$ cat config.mk
export PLATFORM = asap7
export DESIGN_NAME = p09_breakout_spi_master
export DESIGN_NICKNAME = d
export VERILOG_FILES = /design/src/rtl/p09_breakout_spi_master.sv
export SDC_FILE = /design/constraint.sdc
export NUM_CORES = 1
export LEC_CHECK = 0
export BUFFER_PORTS_ARGS = -buffer_cell BUFx4_ASAP7_75t_R
export CAP_MARGIN = 30
export CORE_MARGIN = 3
export CORE_UTILIZATION = 53
export CORNER = TC
export CTS_BUF_LIST = BUFx4_ASAP7_75t_R BUFx8_ASAP7_75t_R BUFx16f_ASAP7_75t_R
export DETAILED_ROUTE_END_ITERATION = 16
export PLACE_DENSITY = 0.8
export RECOVER_POWER = 100
export SYNTH_ARGS = -nofsm -noshare
export SYNTH_HDL_FRONTEND = slang
export SYNTH_SLANG_ARGS = --single-unit
$ cat constraint.sdc
# times in ps, capacitances in fF
create_clock -name clk -period 270 [get_ports clk]
set_clock_uncertainty 10 [all_clocks]
set_input_delay 13.5 -clock clk [delete_from_list [all_inputs] [get_ports clk]]
set_output_delay 13.5 -clock clk [all_outputs]
set_load 5 [all_outputs]
$ cat src/rtl/p09_breakout_spi_master.sv
`default_nettype none
// =============================================================================
// Module      : p09_breakout_spi_master
// Description : SPI mode-0 master. Streams bytes MSB-first from a valid/ready
//               port and returns the byte captured on miso; ss_n spans bursts.
// Revision    : 1.0 - initial release
// =============================================================================
module p09_breakout_spi_master #(
    parameter int CLK_DIV        = 4,
    parameter int DATA_W         = 8,
    parameter int SS_IDLE_CYCLES = 2
) (
    input  logic              clk,
    input  logic              rst,
    input  logic [DATA_W-1:0] tx_data,
    input  logic              tx_valid,
    input  logic              tx_last,
    output logic              tx_ready,
    output logic [DATA_W-1:0] rx_data,
    output logic              rx_valid,
    output logic              busy,
    output logic              sck,
    output logic              ss_n,
    output logic              mosi,
    input  logic              miso
);

    localparam int c_CNT_MAX = (CLK_DIV > SS_IDLE_CYCLES) ? CLK_DIV : SS_IDLE_CYCLES;
    localparam int c_CNT_W   = $clog2(c_CNT_MAX + 1);
    localparam int c_BIT_W   = $clog2(2 * DATA_W + 1);

    localparam logic [c_CNT_W-1:0] c_DIV_LAST  = c_CNT_W'(CLK_DIV - 1);
    localparam logic [c_CNT_W-1:0] c_GAP_LAST  = c_CNT_W'(SS_IDLE_CYCLES - 1);
    localparam logic [c_BIT_W-1:0] c_BIT_FINAL = c_BIT_W'(2 * DATA_W - 1);
    localparam logic [c_BIT_W-1:0] c_BIT_FULL  = c_BIT_W'(2 * DATA_W);

    localparam logic [2:0] c_IDLE  = 3'd0;
    localparam logic [2:0] c_SHIFT = 3'd1;
    localparam logic [2:0] c_NEXT  = 3'd2;
    localparam logic [2:0] c_TRAIL = 3'd3;
    localparam logic [2:0] c_GAP   = 3'd4;

    logic [2:0]        r_state,    w_state_nxt;
    logic [c_CNT_W-1:0] r_cnt,     w_cnt_nxt;
    logic [c_BIT_W-1:0] r_bit_cnt, w_bit_cnt_nxt;
    logic [DATA_W-1:0] r_tx_sh,    w_tx_sh_nxt;
    logic [DATA_W-1:0] r_rx_sh,    w_rx_sh_nxt;
    logic [DATA_W-1:0] r_rx_data,  w_rx_data_nxt;
    logic              r_last,     w_last_nxt;
    logic              r_sck,      w_sck_nxt;
    logic              r_ss_n,     w_ss_n_nxt;
    logic              r_mosi,     w_mosi_nxt;
    logic              r_tx_ready, w_tx_ready_nxt;
    logic              r_rx_valid, w_rx_valid_nxt;
    logic              r_busy,     w_busy_nxt;
    logic              w_accept;

    assign w_accept = tx_valid && r_tx_ready;

    always_comb begin
        w_state_nxt    = r_state;
        w_cnt_nxt      = r_cnt;
        w_bit_cnt_nxt  = r_bit_cnt;
        w_tx_sh_nxt    = r_tx_sh;
        w_rx_sh_nxt    = r_rx_sh;
        w_rx_data_nxt  = r_rx_data;
        w_last_nxt     = r_last;
        w_sck_nxt      = r_sck;
        w_ss_n_nxt     = r_ss_n;
        w_mosi_nxt     = r_mosi;
        w_tx_ready_nxt = r_tx_ready;
        w_rx_valid_nxt = 1'b0;
        w_busy_nxt     = r_busy;

        case (r_state)
            c_IDLE, c_NEXT: begin
                if (w_accept) begin
                    w_state_nxt    = c_SHIFT;
                    w_cnt_nxt      = '0;
                    w_bit_cnt_nxt  = '0;
                    w_tx_sh_nxt    = tx_data;
                    w_last_nxt     = tx_last;
                    w_sck_nxt      = 1'b0;
                    w_ss_n_nxt     = 1'b0;
                    w_mosi_nxt     = tx_data[DATA_W-1];
                    w_tx_ready_nxt = 1'b0;
                    w_busy_nxt     = 1'b1;
                end
            end
            c_SHIFT: begin
                if (r_cnt == c_DIV_LAST) begin
                    w_cnt_nxt = '0;
                    w_sck_nxt = ~r_sck;
                    if (r_bit_cnt != c_BIT_FULL) begin
                        w_bit_cnt_nxt = r_bit_cnt + 1'b1;
                    end
                    if (!r_sck) begin
                        w_rx_sh_nxt = {r_rx_sh[DATA_W-2:0], miso};
                    end else if (r_bit_cnt == c_BIT_FINAL) begin
                        // Final falling edge: hand the byte out and leave SHIFT.
                        w_rx_data_nxt  = r_rx_sh;
                        w_rx_valid_nxt = 1'b1;
                        if (r_last) begin
                            w_state_nxt = c_TRAIL;
                        end else begin
                            w_state_nxt    = c_NEXT;
                            w_tx_ready_nxt = 1'b1;
                        end
                    end else begin
                        w_tx_sh_nxt = r_tx_sh << 1;
                        w_mosi_nxt  = r_tx_sh[DATA_W-2];
                    end
                end else begin
                    w_cnt_nxt = r_cnt + 1'b1;
                end
            end
            c_TRAIL: begin
                if (r_cnt == c_DIV_LAST) begin
                    w_cnt_nxt   = '0;
                    w_ss_n_nxt  = 1'b1;
                    w_state_nxt = c_GAP;
                end else begin
                    w_cnt_nxt = r_cnt + 1'b1;
                end
            end
            c_GAP: begin
                if (r_cnt == c_GAP_LAST) begin
                    w_cnt_nxt      = '0;
                    w_state_nxt    = c_IDLE;
                    w_tx_ready_nxt = 1'b1;
                    w_busy_nxt     = 1'b0;
                end else begin
                    w_cnt_nxt = r_cnt + 1'b1;
                end
            end
            default: begin
                w_state_nxt    = c_IDLE;
                w_cnt_nxt      = '0;
                w_sck_nxt      = 1'b0;
                w_ss_n_nxt     = 1'b1;
                w_tx_ready_nxt = 1'b1;
                w_busy_nxt     = 1'b0;
            end
        endcase
    end

    always_ff @(posedge clk or posedge rst) begin
        if (rst) begin
            r_state    <= c_IDLE;
            r_cnt      <= '0;
            r_bit_cnt  <= '0;
            r_tx_sh    <= '0;
            r_rx_sh    <= '0;
            r_rx_data  <= '0;
            r_last     <= 1'b0;
            r_sck      <= 1'b0;
            r_ss_n     <= 1'b1;
            r_mosi     <= 1'b0;
            r_tx_ready <= 1'b1;
            r_rx_valid <= 1'b0;
            r_busy     <= 1'b0;
        end else begin
            r_state    <= w_state_nxt;
            r_cnt      <= w_cnt_nxt;
            r_bit_cnt  <= w_bit_cnt_nxt;
            r_tx_sh    <= w_tx_sh_nxt;
            r_rx_sh    <= w_rx_sh_nxt;
            r_rx_data  <= w_rx_data_nxt;
            r_last     <= w_last_nxt;
            r_sck      <= w_sck_nxt;
            r_ss_n     <= w_ss_n_nxt;
            r_mosi     <= w_mosi_nxt;
            r_tx_ready <= w_tx_ready_nxt;
            r_rx_valid <= w_rx_valid_nxt;
            r_busy     <= w_busy_nxt;
        end
    end

    assign tx_ready = r_tx_ready;
    assign rx_data  = r_rx_data;
    assign rx_valid = r_rx_valid;
    assign busy     = r_busy;
    assign sck      = r_sck;
    assign ss_n     = r_ss_n;
    assign mosi     = r_mosi;

endmodule
`default_nettype wire

==> reports/metrics.cfg, run 1 <==
[status]
status=finished clean

[timing]
maxSlewViolCount=0
hold_violations=0
setup_violations=0
fmax_mhz=3720
tns_ps=0
rsz0062_at_grt=true
relSlewSlack_pct=64.4
fin_crit_ps=269
worst_pin_slew_ps=114
layout_worst_path_cycle_share_pct=99.5

[critical_path]
path_class=reg -> reg
cp_max_fo=6
crit_arrival_ps=310
rrSetupSlack_ps=1
cp-start-kind=flip-flop
rr_startpoint=r_state[2]
rr_worst_depth=6
worstSetupEndpointType=flip-flop
reg2reg_to=r_bit_cnt[2]
worstPathRequired_ps=311

[pwr]
vdd_drop_max_uv=6470
power.share.sequential_pct=30.6
p_total_mw=0.970
combPwrFrac_pct=59.4
p_leak_nw=30.8
p_clk_share_pct=10.0
p_switching_mw=0.404
p_int_mw=0.566
switching_share_pct=41.7
power_density_nw_per_um2=23800

[cells_and_area]
syn2layout_area_growth_pct=29.6
antenna_cells=0
fin_area_um2=40.8
nets=334
drive_gt1_share_pct=40.4

[synthesis]
yosysWarnings=1
synthAdderAreaFrac_pct=0
yosys-top-cells-count=DFFASRHQNx1, OA21x2, INVx1
avgSynthCellArea_um2=0.146
ys_seq_area_share_pct=49.4
netlist.area_leader.share_pct=49.4
synth_ff_type=DFFASRHQNx1
synthSimpleGateAreaFrac_pct=18.5
netlist_area_um2=31.5
synth_cell_types=27
synth_top_cells_by_area=DFFASRHQNx1, OA21x2, AOI21x1, NAND2x1, INVx1
synth_xor_area_share_pct=0
synth-compound-area-share_pct=24.6
async_flop_share_pct=100
synth_comb_area_leader=compound AO/OA/AOI/OAI gates
ys_ff_latch=41
synth.most_common_cell=DFFASRHQNx1
yosys.area.top_type=DFFASRHQNx1
synthCells=215

[cts]
insertion_delay_ps=57
cts_max_path_buffers=2
htreeDepth=2
cts_tree=built
clock-root-buffer=BUFx4
cts_buffers=5
clkSlewWorstSetupHoldPaths_ps=25
cts_num_sinks=41

[place]
gp_congestion=0.529
place_area_um2=38.2
io_buffers=26
dpl.hpwl_um=460

[global_route]
grt_usage_pct=3.81
grt_max_degree=27
grt_remaining_overflow=0
grt_pass1_wl_um=975
grt_pass1_vias=2106

[min_path]
min_path_type=in -> reg
hold_depth=5
whs_endpoint=r_tx_sh[0]
min-delay-start=tx_data[0]

[detailed_routing]
drt-pass1-iter-count=2
wirelength_um=595
first_iter_violations=92
drtAntennaViolNets=0
vias=2251
drc=0
avgRoutedWirePerCell_um=1.58
vias_per_cell=5.99

[run]
cap_violations=0

[floorplan]
die_x_um=13.7
rows=27
die_area_um2=188
dieHeight_um=13.7
initial_core_util_pct=56.3
core_area_um2=55.9
ioPinCount=27

## logic make-up (layout without fill, tap and decap cells)
logic type | Yosys count | after routing
flops | 41 | 41
simple gates | 64 | 64
buf+inv | 37 | 104
other cells | 1 | 41
compound gates | 72 | 72
## stage by stage
| step | hold slack, ps | setup WS, ps | std cells | util, % |
|---|---|---|---|---|
| CTS | 4.20 | 1.44 | 371 | 72.1 |
| global placement | 28.4 | 3.04 | 345 | 68.4 |
| floorplan | 14.2 | 0.0624 | 255 | - |
| global route | 5.01 | -3.92 | 376 | 73.0 |
| finish | 3.40 | 1.30 | 376 | 73.0 |
| detailed placement | 28.4 | 1.49 | 345 | 68.4 |
## placed cells by master, fill, tap and decap left out, types with 2 or more instances in the layout
cell type | synthesis | final
AND2x2 | 10 | 10
AND3x1 | 11 | 11
AND4x1 | 3 | 3
AO21x1 | 10 | 8
AO21x2 | 0 | 2
AO32x1 | 4 | 4
AOI21x1 | 18 | 18
BUFx2 | 1 | 23
BUFx3 | 3 | 15
BUFx4 | 0 | 31
BUFx6f | 5 | 4
DFFASRHQNx1 | 41 | 41
INVx1 | 26 | 25
INVx2 | 2 | 5
NAND2x1 | 20 | 20
NOR2x1 | 3 | 2
NOR2x2 | 1 | 2
OA21x2 | 33 | 33
OAI21x1 | 3 | 3
OR2x2 | 2 | 2
OR3x1 | 10 | 10
OR4x1 | 2 | 2
TIEHIx1 | 1 | 41
## layout make-up
cell class / instances / area, um2
clock inverter: 3 / 0.204
fill: 303 / 15.1
multi-input combinational: 136 / 13.7
tap: 54 / 1.57
inverter: 28 / 1.27
sequential: 41 / 15.5
timing repair buffer: 68 / 6.23
clock buffer: 5 / 0.510
tie: 41 / 1.79
## power groups by stage
stage / Combinational, mW / Sequential (mW) / Clock [mW]
floorplan: 0.452 / 0.297 / 0
global placement: 0.532 / 0.300 / 0
detailed placement: 0.536 / 0.302 / 0
CTS: 0.550 / 0.297 / 0.0989
global route: 0.600 / 0.302 / 0.103
finish: 0.576 / 0.297 / 0.0973
## routing by layer
metal  wire, um  vias to the layer above  GRT usage, %
M1            -                      896             -
M6            0                        0             0
M2          216                     1225          8.07
M4           53                       20          1.28
M3          297                      110          7.66
M5           28                        0          1.40
M7            0                        -             0
## state kept, by name, summed over array words and instances, names as in the netlist, 3 cells and up
signal	cells
r_tx_sh	7
r_cnt	3
r_bit_cnt	5
r_state	3
r_rx_sh	8
rx_data	8
## repair_timing
item / CTS / global route
endpoints found under the hold margin: 19 / 0
pin swaps: 2 / 5
resized for setup: 1 / 3
setup buffers: 2 / 5
hold buffers: 16 / 0
endpoints found under the setup margin: 4 / 22
## worst max-delay path: stages, from the launching register on
cell         delay (ps)
DFFASRHQNx1          72
INVx1                17
OR3x1                43
BUFx6f               26
OA21x2               34
OR3x1                32
AO32x1               30
## worst max path at each step
stage                 start      endpoint  slack, ps  depth (start not counted)
2_1_floorplan  r_bit_cnt[1]    rx_data[0]       0.06                          6
3_3_place_gp     r_state[2]  r_bit_cnt[1]          3                          6
3_5_place_dp     r_state[2]    r_tx_sh[4]          1                          6
4_1_cts          r_state[2]  r_bit_cnt[3]          1                          6
5_1_grt          r_state[2]  r_bit_cnt[1]         -4                          6
6_report         r_state[2]  r_bit_cnt[2]          1                          6
Power figures use the tool's default switching activity.
==> inputs of run 2 (changes only) <==
--- a/config.mk
+++ b/config.mk
@@ -12,7 +12,7 @@
 export CORNER = TC
 export CTS_BUF_LIST = BUFx4_ASAP7_75t_R BUFx8_ASAP7_75t_R BUFx16f_ASAP7_75t_R
 export DETAILED_ROUTE_END_ITERATION = 16
-export PLACE_DENSITY = 0.8
+export PLACE_DENSITY = 0.75
 export RECOVER_POWER = 100
 export SYNTH_ARGS = -nofsm -noshare
 export SYNTH_HDL_FRONTEND = slang
==> reports/metrics.cfg, run 2 (synthesis gave the netlist of run 1 again) <==
[timing]
hold_violations=0  ; unchanged
rsz0062_at_grt=true
fin_crit_ps=266  ; -2.35 ps
fmax_mhz=3750  ; +0.88%
layout_worst_path_cycle_share_pct=98.6  ; -0.87 points
maxSlewViolCount=0  ; unchanged
setup_violations=0  ; unchanged
holdWs_ps=5.44  ; +2.04 ps
worst_pin_slew_ps=132  ; +18.2 ps
relSlewSlack_pct=58.7  ; -5.7 points

[critical_path]
worstPathRequired_ps=302  ; -9 ps
reg2reg_to=tx_ready
rr_worst_depth=6  ; unchanged
cp-start-kind=flip-flop
path_class=reg -> reg
crit_arrival_ps=298  ; -11 ps
worstSetupEndpointType=flip-flop
rr_startpoint=r_state[0]
rrSetupSlack_ps=4  ; +2 ps
cp_max_fo=7  ; +1

[pwr]
vdd_drop_max_uv=6200  ; -4.2%
p_total_mw=0.962  ; -0.88%
power_density_nw_per_um2=23800  ; about the same
p_leak_nw=30.4  ; -1.1%

[detailed_routing]
dr_wl_m4_um=47  ; -11%
vias=2254  ; +0.13%
m3_length_um=287  ; -3.4%
avgRoutedWirePerCell_um=1.61  ; +1.5%
drt-pass1-iter-count=2  ; unchanged
first_iter_violations=110  ; +20%
drc=0  ; unchanged
wirelength_um=594  ; -0.17%
drtAntennaViolNets=0  ; unchanged
vias_per_cell=6.09  ; +1.8%
wl_m2_um=223  ; +3.2%

[cells_and_area]
instances_no_fill=370  ; -1.6%
syn2layout_area_growth_pct=28.5
layout_common_cells=DFFASRHQNx1, TIEHIx1, OA21x2
nets=328  ; -1.8%
antenna_cells=0  ; unchanged
post-route-util_pct=72.4  ; -0.60 points
drive_gt1_share_pct=39.2  ; -1.1 points

[min_path]
whs_endpoint=r_tx_sh[1]
min-delay-start=tx_data[1]
hold_depth=5  ; unchanged
min_path_type=in -> reg

[cts]
clock-root-buffer=BUFx4
clkSlewWorstSetupHoldPaths_ps=23  ; -2 ps
cts_num_sinks=41  ; unchanged
insertion_delay_ps=56  ; about the same
cts_tree=built
htreeDepth=2  ; unchanged
cts_buffers=5  ; unchanged
cts_max_path_buffers=2  ; unchanged

[floorplan]
core_area_um2=55.9  ; unchanged
die_x_um=13.7  ; unchanged
dieHeight_um=13.7  ; unchanged
initial_core_util_pct=56.3  ; unchanged
die_area_um2=188  ; unchanged
ioPinCount=27  ; unchanged
rows=27  ; unchanged

[place]
gp_congestion=0.520  ; -1.8%
dp.cells=345  ; unchanged
dpl.hpwl_um=451  ; -1.9%
io_buffers=26  ; unchanged

[global_route]
grt_pass1_wl_um=978  ; +0.31%
grt_max_degree=30  ; +11%
grt_remaining_overflow=0  ; unchanged
grt_usage_pct=3.84  ; +0.034 points
grt_pass1_vias=2086  ; -0.95%

[status]
status=finished clean

[run]
cap_violations=0  ; unchanged

-- run 2: layout make-up --
cell class              instances  area [um2]
clock buffers                   7       0.787
clock inverters                 1      0.0729
fillers                       305        15.5
inverters                      28        1.28
multi-input cells             136        13.7
flip-flops and latches         41        15.5
well taps                      54        1.57
tie cells                      41        1.79
repair buffers                 62        5.69
-- run 2: where the power goes --
group	switching (mW)	total (mW)	internal, mW	leakage [nW]
combinational	0.289	0.553	0.264	22.5
clock	0.0573	0.111	0.0539	1.03
sequential	0.0532	0.298	0.245	6.87
-- run 2: routing by layer --
layer  global-route usage [%]  part of all wire [%]
M2                       8.51                    38
M3                       7.06                    48
M4                       1.54                   7.9
M5                       1.61                   6.1
M6                          0                     0
M7                          0                     0
-- run 2: worst max-delay path: stages (launching register included) --
cell and delay (ps):
DFFASRHQNx1 76, BUFx3 30, NAND2x1 15, OR2x2 30, OA21x2 38, OA211x2 32, OA21x2 21
-- run 2: what timing repair did --
item,CTS,global route
resized for setup,0,6
setup buffers,0,1
endpoints found under the setup margin,0,12
hold endpoints to repair,24,0
hold buffers,16,0
-- run 2: how the worst max path moves through the flow --
| stage | startpoint | to | cells after the start |
|---|---|---|---|
| 4_1_cts | r_state[2] | r_bit_cnt[4] | 6 |
| 6_report | r_state[0] | tx_ready | 6 |
| 5_1_grt | r_state[0] | tx_ready | 6 |
| 3_3_place_gp | r_state[2] | r_bit_cnt[4] | 6 |
| 2_1_floorplan | r_bit_cnt[1] | rx_data[0] | 6 |
| 3_5_place_dp | r_state[2] | r_tx_sh[3] | 6 |
-- run 2: stage by stage --
step	area (um2)	setup TNS [ps]	worst slack (ps)
after floorplan	33.2	0	0.0624
after global placement	38.2	0	5.58
after detailed placement	38.2	0	4.33
after CTS	40.3	0	1.39
after global routing	40.4	-10.6	-2.86
final	40.4	0	3.65
==> inputs of run 3 (changes only) <==
--- a/config.mk
+++ b/config.mk
@@ -7,12 +7,14 @@
 export LEC_CHECK = 0
 export BUFFER_PORTS_ARGS = -buffer_cell BUFx4_ASAP7_75t_R
 export CAP_MARGIN = 30
+export CELL_PAD_IN_SITES_DETAIL_PLACEMENT = 0
+export CELL_PAD_IN_SITES_GLOBAL_PLACEMENT = 2
 export CORE_MARGIN = 3
-export CORE_UTILIZATION = 53
+export CORE_UTILIZATION = 36
 export CORNER = TC
 export CTS_BUF_LIST = BUFx4_ASAP7_75t_R BUFx8_ASAP7_75t_R BUFx16f_ASAP7_75t_R
 export DETAILED_ROUTE_END_ITERATION = 16
-export PLACE_DENSITY = 0.75
+export PLACE_DENSITY = 0.74
 export RECOVER_POWER = 100
 export SYNTH_ARGS = -nofsm -noshare
 export SYNTH_HDL_FRONTEND = slang
==> reports/metrics.cfg, run 3 (synthesis gave the netlist of run 1 again) <==
[global_route]
grt_max_degree=20  ; -33%
grt_remaining_overflow=0  ; unchanged
grt_pass1_wl_um=983  ; +0.51%
grt_usage_pct=3.20  ; -0.63 points
grt_pass1_vias=2071  ; -0.72%

[pwr]
p_leak_nw=31.2  ; +2.7%
p_total_mw=0.967  ; +0.50%
p_int_mw=0.569  ; +1.2%
p_clk_share_pct=11.5  ; about the same
combPwrFrac_pct=58.1  ; +0.6 points
p_switching_mw=0.397  ; -0.43%
vdd_drop_max_uv=5260  ; -15%
switching_share_pct=41.1  ; -0.38 points
power.share.sequential_pct=30.3  ; -0.7 points
power_density_nw_per_um2=23500  ; -1.3%

[place]
dp.cells=363  ; +5.2%
dpl.hpwl_um=473  ; +4.9%
io_buffers=26  ; unchanged
gp_congestion=0.522  ; +0.44%

[critical_path]
crit_chain=NAND2x1, BUFx6f, AO21x1, OA21x2, OA211x2, OA21x2
crit_family=compound AO/OA/AOI/OAI gates
worstSetupEndpointType=flip-flop
worst_path_largest_cell_delay_ps=74  ; -2 ps
worst_path_most_repeated_cell=OA21x2
cp_max_fo=8  ; +1
crit_arrival_ps=292  ; -6 ps
path_buf_inv=1  ; unchanged
slowest_stage=DFFASRHQNx1
worstPathRequired_ps=300  ; -2 ps
path_class=reg -> reg
cp-start-kind=flip-flop

[timing]
hold_violations=4  ; +4
fin_crit_ps=262  ; -4.49 ps
rsz0062_at_grt=false
setup_violations=0  ; unchanged
layout_worst_path_cycle_share_pct=97.0  ; -1.7 points
worst_pin_slew_ps=85.3  ; -46.8 ps
holdWs_ps=-1.76  ; -7.20 ps
relSlewSlack_pct=73.3  ; +15 points
maxSlewViolCount=0  ; unchanged
fmax_mhz=3820  ; +1.7%
tns_ps=0  ; unchanged

[cells_and_area]
drive_gt1_share_pct=39.6  ; +0.32 points
antenna_cells=0  ; unchanged
layout_common_cells=DFFASRHQNx1, TIEHIx1, OA21x2
instances_no_fill=387  ; +4.6%
fillers=462  ; +51%
syn2layout_area_growth_pct=30.9
nets=333  ; +1.5%

[status]
status=finished with violations
violations=hold timing

[cts]
cts_max_path_buffers=2  ; unchanged
htreeDepth=2  ; unchanged
insertion_delay_ps=57  ; about the same
clkSlewWorstSetupHoldPaths_ps=25  ; +2 ps
clock-root-buffer=BUFx4
cts_num_sinks=41  ; unchanged
cts_tree=built
cts_buffers=5  ; unchanged

[floorplan]
rows=33  ; +22%
ioPinCount=27  ; unchanged
core_area_um2=82.8  ; +48%
die_x_um=15.4  ; +12%
die_area_um2=236  ; +25%
dieHeight_um=15.4  ; +12%
initial_core_util_pct=38.0  ; -18 points

[detailed_routing]
vias_per_cell=5.66  ; -7.0%
m3_length_um=275  ; -4.2%
drc=0  ; unchanged
vias=2192  ; -2.8%
first_iter_violations=44  ; -60%
wirelength_um=612  ; +3.0%
dr_wl_m4_um=53  ; +13%
wl_m2_um=256  ; +15%
drtAntennaViolNets=0  ; unchanged
avgRoutedWirePerCell_um=1.58  ; -1.5%
drt-pass1-iter-count=4  ; +2

[min_path]
min_path_type=in -> async

[run]
cap_violations=0  ; unchanged

run 3: area by class of cell:
type | count | area (um2) | area share (%)
clock buffers | 6 | 0.685 | 1.66
clock inverters | 2 | 0.160 | 0.389
inverters | 28 | 1.25 | 3.04
multi-input cells | 136 | 13.6 | 33.0
flip-flops and latches | 41 | 15.5 | 37.7
well taps | 66 | 1.92 | 4.67
tie cells | 41 | 1.79 | 4.35
repair buffers | 67 | 6.24 | 15.1
run 3: per-layer routing:
metal | share of wire, % | GRT usage, % | vias to the layer above
M2 | 42 | 7.04 | 1189
M1 | - | - | 894
M5 | 4.2 | 1.15 | 0
M3 | 45 | 5.93 | 91
M7 | 0 | 0 | -
M6 | 0 | 0 | 0
M4 | 8.7 | 1.55 | 18
run 3: worst register-to-register path, delay by kind of cell (launching register included):
kind | cells | stage delay, ps
and+or+nand+nor | 1 | 30
AOI/OAI and AO/OA | 4 | 107
buffers and inverters | 1 | 26
DFF | 1 | 74
run 3: power groups by stage:
stage | combinational [mW] | sequential, mW | clock [mW]
finish | 0.562 | 0.293 | 0.112
detailed placement | 0.553 | 0.299 | 0
global route | 0.593 | 0.298 | 0.119
CTS | 0.559 | 0.294 | 0.113
floorplan | 0.452 | 0.297 | 0
global placement | 0.555 | 0.299 | 0
run 3: worst paths after layout:
| path | start | end | slack, ps | cells after the start |
|---|---|---|---|---|
| min in group clk | tx_valid | busy | -0.05 | 4 |
| setup reg to reg | r_state[0] | tx_ready | 8 | 6 |
| hold reg to reg | r_tx_sh[0] | r_tx_sh[0] | 46 | 1 |
| max in group asynchronous | rst | r_state[2] | 164 | 5 |
| setup / recovery | r_state[0] | tx_ready | 8 | 6 |
| hold / removal | rst | busy | -2 | 4 |
run 3: timing repair:
| item | CTS | global route |
|---|---|---|
| resized for setup | 0 | 3 |
| hold buffers | 15 | 0 |
| setup endpoints to repair | 0 | 6 |
| setup buffers | 0 | 1 |
| hold endpoints to repair | 15 | 0 |
run 3: through the flow:
stage	utilization (%)	hold slack, ps	setup WS [ps]	instance area, um2
CTS	49.7	0.988	1.67	41.1
detailed placement	47.3	32.3	5.23	39.2
global route	49.8	0.724	1.08	41.2
floorplan	-	14.2	0.0624	33.2
global placement	47.3	32.0	5.05	39.2
finish	49.8	-1.76	8.14	41.2
